`src/rtl/acc_nibble_serial.sv`:
```
// Nibble-serial unsigned accumulator: one 4-bit CLA slice per cycle folds an
// operand into an ACC_W-bit sum. The low APP_NIBBLES slices drop cin from their carry-out.
module acc_nibble_serial #(
  parameter int DATA_W      = 16,
  parameter int ACC_W       = 20,
  parameter int APP_NIBBLES = 2
) (
  input  logic              clk,
  input  logic              rst_n,
  input  logic              clr,
  input  logic              in_valid,
  output logic              in_ready,
  input  logic [DATA_W-1:0] in_data,
  input  logic              in_last,
  output logic              out_valid,
  input  logic              out_ready,
  output logic [ACC_W-1:0]  out_data
);
  localparam int NN = ACC_W / 4;
  localparam int KW = (NN > 1) ? $clog2(NN) : 1;

  typedef enum logic [1:0] {IDLE, ADD, HOLD} state_t;

  // Handshake: a transfer happens on a rising edge where valid & ready are both 1.
  // in_valid/out_ready may change freely; out_data is held stable while out_valid=1.
  state_t           state;
  logic [ACC_W-1:0] acc;
  logic [ACC_W-1:0] op;
  logic [ACC_W-1:0] acc_nx;
  logic [KW-1:0]    k;
  logic             carry;
  logic             last_q;

  logic [3:0] a;
  logic [3:0] b;
  logic [3:0] p;
  logic [3:0] g;
  logic [3:0] c;
  logic [3:0] sum;
  logic       approx;
  logic       cout;
  logic       k_last;

  assign in_ready = rst_n & ~clr & (state == IDLE);

  always_comb begin
    a      = acc[4*k +: 4];
    b      = op[4*k +: 4];
    p      = a ^ b;
    g      = a & b;
    c[0]   = carry;
    c[1]   = g[0] | (p[0] & carry);
    c[2]   = g[1] | (p[1] & g[0]) | (p[1] & p[0] & carry);
    c[3]   = g[2] | (p[2] & g[1]) | (p[2] & p[1] & g[0]) | (p[2] & p[1] & p[0] & carry);
    sum    = p ^ c;
    approx = (int'(k) < APP_NIBBLES);
    // Approximate slices keep cin in their sum bits but not in the propagate-all carry term.
    cout   = g[3] | (p[3] & g[2]) | (p[3] & p[2] & g[1]) | (p[3] & p[2] & p[1] & g[0])
           | (~approx & (&p) & carry);
    acc_nx = acc;
    acc_nx[4*k +: 4] = sum;
    k_last = (int'(k) == NN - 1);
  end

  always_ff @(posedge clk) begin
    if (!rst_n) begin
      state     <= IDLE;
      acc       <= '0;
      op        <= '0;
      k         <= '0;
      carry     <= 1'b0;
      last_q    <= 1'b0;
      out_valid <= 1'b0;
      out_data  <= '0;
    end else if (clr) begin
      state     <= IDLE;
      acc       <= '0;
      k         <= '0;
      carry     <= 1'b0;
      out_valid <= 1'b0;
    end else begin
      case (state)
        IDLE: begin
          if (in_valid) begin
            op     <= ACC_W'(in_data);
            last_q <= in_last;
            k      <= '0;
            carry  <= 1'b0;
            state  <= ADD;
          end
        end
        ADD: begin
          acc   <= acc_nx;
          carry <= cout;
          k     <= k + 1'b1;
          if (k_last) begin
            // Final carry-out is dropped: the sum wraps modulo 2^ACC_W.
            k <= '0;
            if (last_q) begin
              out_valid <= 1'b1;
              out_data  <= acc_nx;
              state     <= HOLD;
            end else begin
              state <= IDLE;
            end
          end
        end
        HOLD: begin
          if (out_ready) begin
            acc       <= '0;
            out_valid <= 1'b0;
            state     <= IDLE;
          end
        end
        default: state <= IDLE;
      endcase
    end
  end
endmodule

```
`config.mk`:
```
export PLATFORM = asap7
export DESIGN_NAME = acc_nibble_serial
export DESIGN_NICKNAME = d
export VERILOG_FILES = /design/src/rtl/acc_nibble_serial.sv
export SDC_FILE = /design/constraint.sdc
export NUM_CORES = 1
export LEC_CHECK = 0
export CAP_MARGIN = 20
export CORE_MARGIN = 1
export CORE_UTILIZATION = 40
export CORNER = TC
export CTS_CLUSTER_DIAMETER = 5
export DETAILED_ROUTE_END_ITERATION = 12
export DONT_BUFFER_PORTS = 1
export PLACE_DENSITY_LB_ADDON = 0.12
export REMOVE_ABC_BUFFERS = 1
export SETUP_SLACK_MARGIN = 10.0
export SYNTH_ARGS = -nofsm -noshare
export SYNTH_HDL_FRONTEND = slang
export SYNTH_SLANG_ARGS = --single-unit
```
`constraint.sdc`:
```
# times in ps, capacitances in fF
create_clock -name clk -period 470 [get_ports clk]
set_input_delay 141 -clock clk [delete_from_list [all_inputs] [get_ports clk]]
set_output_delay 141 -clock clk [all_outputs]
set_load 2 [all_outputs]
```
==> results of run 1 <==
## cells by family (layout without fill, tap and decap cells)
family                     after synthesis  in the layout  synth area share (%)
adders and majority gates                1              1                 0.404
buffers and inverters                   87             80                  9.70
DFF                                     64             64                  37.0
xor gates and xnor gates                 5              5                  1.62
AOI/OAI and AO/OA                      136            136                  32.2
and+or+nand+nor                        108            108                  19.1
## cell usage after synthesis, types with 7 or more instances
| library cell | instances |
|---|---|
| DFFHQNx1 | 64 |
| INVx1 | 57 |
| OA211x2 | 46 |
| NAND2x1 | 37 |
| AO21x1 | 33 |
| AND2x2 | 24 |
| BUFx2 | 21 |
| OA21x2 | 17 |
| NOR2x1 | 14 |
| AND3x1 | 12 |
| AO32x1 | 9 |
| AO33x2 | 8 |
| OR2x2 | 7 |
| OR3x1 | 7 |
## sequential cells by signal (all words and copies together), names as in the netlist
register,count
op,16
last_q,1
carry,1
k,3
out_data,20
acc,20
out_valid,1
state,2
## path summary, 6_finish.rpt
| kind | from | to | slack, ps | cells past startpoint |
|---|---|---|---|---|
| setup / recovery | k[0] | acc[15] | 54 | 7 |
| hold / removal | out_valid | out_valid | 53 | 1 |
| setup reg to reg | k[0] | acc[15] | 54 | 7 |
| hold reg to reg | out_valid | out_valid | 53 | 1 |
## power by group through the flow
stage	combinational, uW	sequential [uW]	clock, uW
detailed placement	26.7	174	0
global placement	26.8	174	0
global route	28.2	168	115
CTS	26.8	168	109
floorplan	22.9	174	0
finish	26.7	168	107
## metal layers
metal / wire (um) / up-vias / global-route usage, % / share of wire [%]
M6: 0 / 0 / 0 / 0
M3: 451 / 147 / 13.1 / 45
M4: 64 / 37 / 2.23 / 6.4
M2: 441 / 1823 / 17.0 / 44
M5: 36 / 0 / 2.87 / 3.6
M1: - / 1375 / - / -
M7: 0 / - / 0 / 0
## layout make-up
type / count / area (um^2)
fillers: 664 / 71.1
inverters: 59 / 2.61
multi-input cells: 250 / 26.9
well taps: 82 / 2.39
flip-flops and latches: 64 / 18.7
clock buffers: 14 / 1.46
repair buffers: 7 / 0.612
## metrics by stage
step	hold slack, ps	instance area, um^2	setup WS, ps	power (uW)
final	52.9	52.7	53.9	301
after CTS	53.3	52.7	55.3	304
after detailed placement	53.2	51.2	58.5	201
after global routing	55.4	52.7	40.0	310
after floorplan	51.4	48.2	-44.9	197
after global placement	52.9	51.2	67.9	201
==> impl_metrics.ini, run 1 <==
[pwr]
switching_share_pct = 23.4
vdd_drop_max_v = 0.00237
p_clk_share_pct = 35.4
p_per_area_mw_per_mm2 = 5710
p_int_uw = 230
p_comb_share_pct = 8.9
power.switching_uw = 70.4
power.share.sequential_pct = 55.7
leakage_uw = 0.0494

[floorplan]
die-area_um2 = 175
design.core.area_um2 = 124
core.rowCount = 41
die_h_um = 13.2
ios = 44
start_util_pct = 40.8
fp.dieW_um = 13.2

[critical_path]
path_delay_family = compound AO/OA/AOI/OAI gates
path_class = register to register
arrival_ps = 473
worstSetupEndpointType = register
worst_path_largest_cell_delay_ps = 84
startpoint_type = register
cpMostUsedCell = OA211x2
cp_cell_sequence = INVx2 -> OA211x2 -> OR5x1 -> OA211x2 -> AO32x1 -> XNOR2x1 -> AO33x2
slowest_stage = DFFHQNx1
cp.buffers_inverters = 1
cp_max_fo = 14
worstPathRequired_ps = 527

[finish]
post-route-util_pct = 42.6
diodes = 0
final_common_cell = DFFHQNx1
final_cell_mix = 64 x DFFHQNx1, 57 x INVx1, 46 x OA211x2
layout.nets = 414
drive_gt1_share_pct = 34.8
syn_to_final_growth_pct = 4.30
finalNonFillerCells = 476

[synthesis]
yosysTopAreaCellShare_pct = 37.0
yosys_warnings = 1
seq_area_frac_synth_pct = 37.0
avgSynthCellArea_um2 = 0.126
synth-main-ff-cell = DFFHQNx1
synth_cells = 401
synth-seq-cells = 64
synthArstFlopShare_pct = 0
syn_area_um2 = 50.5
synth_cell_types = 36
synth_area_leaders = DFFHQNx1 37%, OA211x2 11%, NAND2x1 6.4%, AO21x1 5.7%, INVx1 4.9%
yosys.area.top_type = DFFHQNx1

[run_status]
status = completed

[timing]
grt_setup_unrepaired = no
clock-skew-final_ps = 4.15
tightestPinTransition_ps = 121
finalCritPeriodShare_pct = 88.5
slew_headroom_pct = 62.2
period_minus_slack_ps = 416
slew_viol_final = 0
fin_tns_setup_ps = 0
fmax_ghz = 2.40
setup_viol = 0
hold_violations = 0

[clock_tree]
cts_sinks = 64
cts_max_path_buffers = 2
cts.reportedPaths.clkPinSlew_ps = 21
htreeDepth = 3
numCtsBuffers = 9
clockRootBuffer = BUFx4
insertion_delay_ps = 62
cts_setup_buffers = 0
cts_resized = 0
hold_buffers = 0
cts_tree = done

[drt]
first_pass_iters = 4
vias = 3382
detail_route.wl_per_cell_um = 2.09
viasPerCell = 7.11
drtIter0Drc = 42
drt-total-wl_um = 993
drc = 0
postRouteAntennaNets = 0

[flow_run]
maxCapViolCount = 0

[global_routing]
grt_pass1_vias = 3087
grt_start_max_net_pins = 40
globalRouteTotalUtil_pct = 7.14
grt_pass1_wl_um = 1590
grt-ovfl-total = 0

[placement]
port-buffer-count = 0
place_hpwl_um = 714
gp_congestion = 0.557
placed_cells = 462

[min_path]
hp-class = register to register
Power figures use the tool's default switching activity.
==> run 2: changes to the inputs <==
--- a/config.mk
+++ b/config.mk
@@ -7,2 +7,3 @@
 export LEC_CHECK = 0
+export ABC_AREA = 1
 export CAP_MARGIN = 20
==> constraint.sdc (replaced) <==
# times in ps, capacitances in fF
create_clock -name clk -period 470 [get_ports clk]
set_input_delay 70.5 -clock clk [delete_from_list [all_inputs] [get_ports clk]]
set_output_delay 70.5 -clock clk [all_outputs]
set_load 2 [all_outputs]
==> run 2 against run 1 <==
  * Fmax decreased by 0.47%
  * Non-clock buffer count increased by 5
  * Sequential share of layout area decreased by 4.5 points
  * Setup slack got worse by 1.9 ps
  * Synthesized area increased by 15%
  * Sequential power about the same
  * Final cell count increased by 21%
  * Synthesized cell count increased by 23%
  * Clock power about the same
  * Register-to-register slack got worse by 2 ps
  * Critical path depth increased by 6
  * Clock skew increased by 0.58 ps
  * Critical endpoint is now acc[11]
  * Largest power group unchanged
  * Highest routed layer unchanged
==> impl_metrics.ini, run 2 <==
[run_status]
status = completed

[synthesis]
yosysTopAreaCellShare_pct = 32.1
seq_area_frac_synth_pct = 32.1
synthArstFlopShare_pct = 0
avgSynthCellArea_um2 = 0.118
synth_compound_area_share_pct = 30.8
yosys.area.top_type = DFFHQNx1
synth_common_cells = 76 x INVx1, 64 x DFFHQNx1, 60 x NOR2x1, 47 x AOI21x1, 40 x NAND2x1
yosys_warnings = 1
synth_cells = 492
synth_area_leaders = DFFHQNx1 32%, AOI21x1 9.4%, NOR2x1 9.0%, OAI21x1 6.4%, NAND2x1 6.0%
synthSimpleGateAreaFrac_pct = 24.2
synth-main-ff-cell = DFFHQNx1
synth_comb_area_leader = compound AO/OA/AOI/OAI gates
synth-seq-cells = 64
synthMostInstantiatedCell = INVx1
synth_cell_types = 34
synth_fa_ha_area_share_pct = 0.351
synth_xor_area_share_pct = 1.13
syn_area_um2 = 58.1

[pwr]
power.share.sequential_pct = 54.1
p_int_uw = 231
leakage_uw = 0.0555
vdd_drop_max_v = 0.00106
p_clk_share_pct = 35.3
power.switching_uw = 79.2
switching_share_pct = 25.6
p_per_area_mw_per_mm2 = 5140
p_comb_share_pct = 10.6

[finish]
finalNonFillerCells = 577
drive_gt1_share_pct = 21.1
layout.nets = 509
diodes = 0
post-route-util_pct = 42.4
final_cell_mix = 76 x INVx1, 64 x DFFHQNx1, 60 x NOR2x1
syn_to_final_growth_pct = 3.79
reg_top3 = acc x20, out_data x20, op x16
final_common_cell = INVx1
finalInstanceArea_um2 = 60.3

[global_routing]
grt_pass1_vias = 3713
grt_start_max_net_pins = 35
grt-ovfl-total = 0
grt_pass1_wl_um = 1850
globalRouteTotalUtil_pct = 7.60

[critical_path]
worstSetupEndpointType = register
worstPathRequired_ps = 526
arrival_ps = 474
cp_max_fo = 16
path_class = register to register
startpoint_type = register

[clock_tree]
cts_sinks = 64
htreeDepth = 3
cts.reportedPaths.clkPinSlew_ps = 22
cts_tree = done
cts_max_path_buffers = 2
numCtsBuffers = 9
clockRootBuffer = BUFx4
hold_buffers = 0
insertion_delay_ps = 64
cts_setup_buffers = 0
cts_resized = 0

[timing]
fin_tns_setup_ps = 0
finalCritPeriodShare_pct = 88.9
tightestPinTransition_ps = 150
slew_viol_final = 0
setup_viol = 0
period_minus_slack_ps = 418
hold_violations = 0
slew_headroom_pct = 53.0
fin_ws_ps = 51.9
clock-skew-final_ps = 4.73
fmax_ghz = 2.39
grt_setup_unrepaired = no

[floorplan]
design.core.area_um2 = 142
die-area_um2 = 197
ios = 44
core.rowCount = 44
die_h_um = 14.1
fp.dieW_um = 14.1
start_util_pct = 40.8

[drt]
wl_m2_um = 507
viasPerCell = 6.77
wl_m4_um = 71
drt-total-wl_um = 1170
first_pass_iters = 3
drc = 0
drtIter0Drc = 48
detail_route.wl_per_cell_um = 2.02
dr_wl_m3_um = 552
postRouteAntennaNets = 0
vias = 3904

[placement]
dpl_worst_slack_ps = 55.9
placed_cells = 563
gp_congestion = 0.571
port-buffer-count = 0
place_hpwl_um = 852
placed_cell_area_um2 = 58.9

[flow_run]
maxCapViolCount = 0

[min_path]
hp-class = input pin to register
## run 2: cell count changes in the layout (fill, tap and decap cells not counted), moves of 8 or more
cell / delta
AO33x2: -8
INVx1: +19
AOI21x1: +43
AND2x2: -9
OAI21x1: +31
OA211x2: -28
OA21x2: +10
NOR2x1: +46
## run 2: final cells by class
class                   count  area [um^2]
clock buffers              14         1.46
fillers                   768         82.1
inverters                  81         3.70
multi-input cells         318         32.8
flip-flops and latches     64         18.7
well taps                  88         2.57
repair buffers             12         1.11
## run 2: layer usage
layer  part of all wire, %  GRT usage (%)  up-vias
M2                      43           17.2     2154
M4                     6.1           2.41       30
M5                     3.0           2.72        0
M6                       0              0        0
M1                       -              -     1576
M3                      47           14.8      144
M7                       0              0        -
## run 2: cell families after synthesis
logic type,Yosys count
XOR/XNOR,4
buffers and inverters,110
adder cells (fa/ha/maj),1
AND/OR/NAND/NOR,150
AO/OA/AOI/OAI,163
flip-flops,64
## run 2: worst paths after layout
check / start / end / slack (ps) / depth (start not counted)
hold / removal: in_data[13] / op[13] / 20 / 1
setup / recovery: k[0] / acc[11] / 52 / 13
hold reg to reg: out_data[11] / out_data[11] / 67 / 2
setup reg to reg: k[0] / acc[11] / 52 / 13
## run 2: power by group through the flow
stage	clock network (uW)	registers, uW	logic (uW)
6_report	109	168	32.8
5_1_grt	116	168	34.5
4_1_cts	111	168	33.0
3_5_place_dp	0	174	33.0
3_3_place_gp	0	174	32.7
2_1_floorplan	0	174	27.8
## run 2: worst max-delay path, stage by stage, from the launching register on
cell	delay, ps
DFFHQNx1	82
BUFx6f	39
NOR2x1	19
OAI21x1	12
AOI21x1	24
NOR2x2	29
FAx1	52
INVx1	23
AOI21x1	20
NAND2x1	14
NAND3x1	34
AOI21x1	23
OAI21x1	17
AOI21x1	11
## run 2: stage by stage
stage / hold slack (ps) / power (uW)
floorplan: 64.6 / 202
global placement: 66.2 / 207
detailed placement: 66.6 / 207
CTS: 18.6 / 312
global route: 15.1 / 318
finish: 20.2 / 310
==> run 3: changes to the inputs <==
clock period = 370 ps   (was 470 ps; I/O delays follow)
==> run 3 against run 2 <==
  * Global-route usage increased by 0.17 points
  * Die area unchanged
  * Clock power increased by 23%
  * Register-to-register slack got worse by 31 ps
  * Utilization increased by 2.0 points
  * Cell area increased by 4.7%
  * Fmax increased by 20%
  * Sequential cell count unchanged
  * Via count increased by 3.2%
  * Sequential share of layout area decreased by 1.4 points
  * Final cell count increased by 5.4%
  * Count of clock-buffer cells in the layout increased by 1
  * Critical endpoint is now acc[12]
  * Largest cell class unchanged
  * Largest power group unchanged
==> impl_metrics.ini, run 3 (same netlist as run 2, synthesis figures left out) <==
[run_status]
status = completed

[timing]
tightestPinTransition_ps = 102
hold_slack_ps = 6.12
hold_violations = 0
slew_viol_final = 0
finalCritPeriodShare_pct = 94.3
grt_setup_unrepaired = yes
slew_headroom_pct = 68.1
clock-skew-final_ps = 4.51
fmax_ghz = 2.87
setup_viol = 0
period_minus_slack_ps = 349

[critical_path]
worst_path_largest_cell_delay_ps = 58
worstPathRequired_ps = 422
rr_worst_depth = 12
cp-startpoint = k[0]
cpMostUsedCell = AOI21x1
cp_cell_sequence = BUFx5 -> NAND2x1 -> AOI21x1 -> INVx1 -> AOI21x1 -> INVx3 -> FAx1 -> BUFx3 -> AND3x1 -> AO21x1 -> AO32x1 -> AND2x2
arrival_ps = 401
rrSetupSlack_ps = 21
startpoint_type = register
cp_max_fo = 12
r2r_start = k[0]
path_class = register to register
rr_endpoint = acc[12]
slowest_stage = DFFHQNx1
worstSetupEndpointType = register

[finish]
reg_top3 = acc x20, out_data x20, op x16
finalNonFillerCells = 608
nFillCells = 754
diodes = 0
final_cell_mix = 76 x INVx1, 64 x DFFHQNx1, 59 x NOR2x1
layout.nets = 539
final_common_cell = INVx1
drive_gt1_share_pct = 26.2
syn_to_final_growth_pct = 8.71

[clock_tree]
cts_tree = done
numCtsBuffers = 9
hold_buffers = 0
cts_sinks = 64
cts_max_path_buffers = 2
insertion_delay_ps = 63
clockRootBuffer = BUFx4
cts.reportedPaths.clkPinSlew_ps = 21
htreeDepth = 3

[pwr]
p_per_area_mw_per_mm2 = 6210
vdd_drop_max_v = 0.00171
leakage_uw = 0.0617
power.total_uw = 392

[drt]
drtIter0Drc = 27
dr_wl_m3_um = 574
vias = 4030
drc = 0
wl_m4_um = 82
wl_m2_um = 508
viasPerCell = 6.63
postRouteAntennaNets = 0
first_pass_iters = 2
drt-total-wl_um = 1200
detail_route.wl_per_cell_um = 1.97

[floorplan]
ios = 44
die-area_um2 = 197
start_util_pct = 40.8
core.rowCount = 44
die_h_um = 14.1
design.core.area_um2 = 142
fp.dieW_um = 14.1

[global_routing]
use_m2_pct = 17.3
grt_pass1_vias = 3771
grt-busiest-layer = M2
globalRouteTotalUtil_pct = 7.77
grt.m3_usage_pct = 15.4
use_m4_pct = 2.65
grt_pass1_wl_um = 1890
grt-ovfl-total = 0
grt_start_max_net_pins = 35

[placement]
place_hpwl_um = 868
placed_cells = 577
gp_congestion = 0.588
port-buffer-count = 0

[min_path]
min_from = in_data[15]
hold_path_depth = 1
holdPathEnd = op[15]
hp-class = input pin to register

[flow_run]
maxCapViolCount = 0
run 3: worst max-delay path by stage:
| stage | to | slack (ps) | cells after the start |
|---|---|---|---|
| after floorplan | out_data[10] | -123 | 5 |
| after global placement | acc[0] | 8 | 12 |
| after detailed placement | acc[4] | 6 | 12 |
| after CTS | out_data[7] | 12 | 15 |
| after global routing | out_data[7] | 6 | 14 |
| final | acc[12] | 21 | 12 |
run 3: final cells by class:
cell class	instances	area, um^2	share of cell area (%)
clock buffer	15	1.44	2.28
tap	88	2.57	4.06
timing repair buffer	42	3.85	6.09
multi-input combinational	318	32.9	52.1
sequential	64	18.7	29.5
inverter	81	3.76	5.95
run 3: power breakdown:
group          switching [uW]  internal [uW]  total, uW
registers                3.63            209        213
logic                    26.7           19.2       45.9
clock network            69.7           63.9        134
run 3: metal layers:
layer  vias up  part of all wire [%]
M7           -                     0
M6           0                     0
M5           0                   2.9
M4          33                   6.8
M3         166                    48
M2        2193                    42
M1        1638                     -
run 3: worst max-delay path: cells and delay by family (launching register included):
family          cells  cell delay (ps)
flops               1               58
simple gates        3               66
compound gates      4               75
fa+ha+maj           1               43
buf+inv             4               93
run 3: through the flow:
stage	util, %	setup WS [ps]	area, um^2	setup TNS (ps)
floorplan	-	-123	55.2	-4182
global placement	42.2	7.86	60.1	0
detailed placement	42.2	5.85	60.1	0
CTS	43.3	12.4	61.6	0
global route	44.4	6.45	63.2	0
finish	44.4	21.1	63.2	0
run 3: timing repair:
action / CTS / global route
resized for setup: 0 / 10
endpoints found under the setup margin: 8 / 32
setup buffers: 1 / 15
pin swaps: 1 / 12
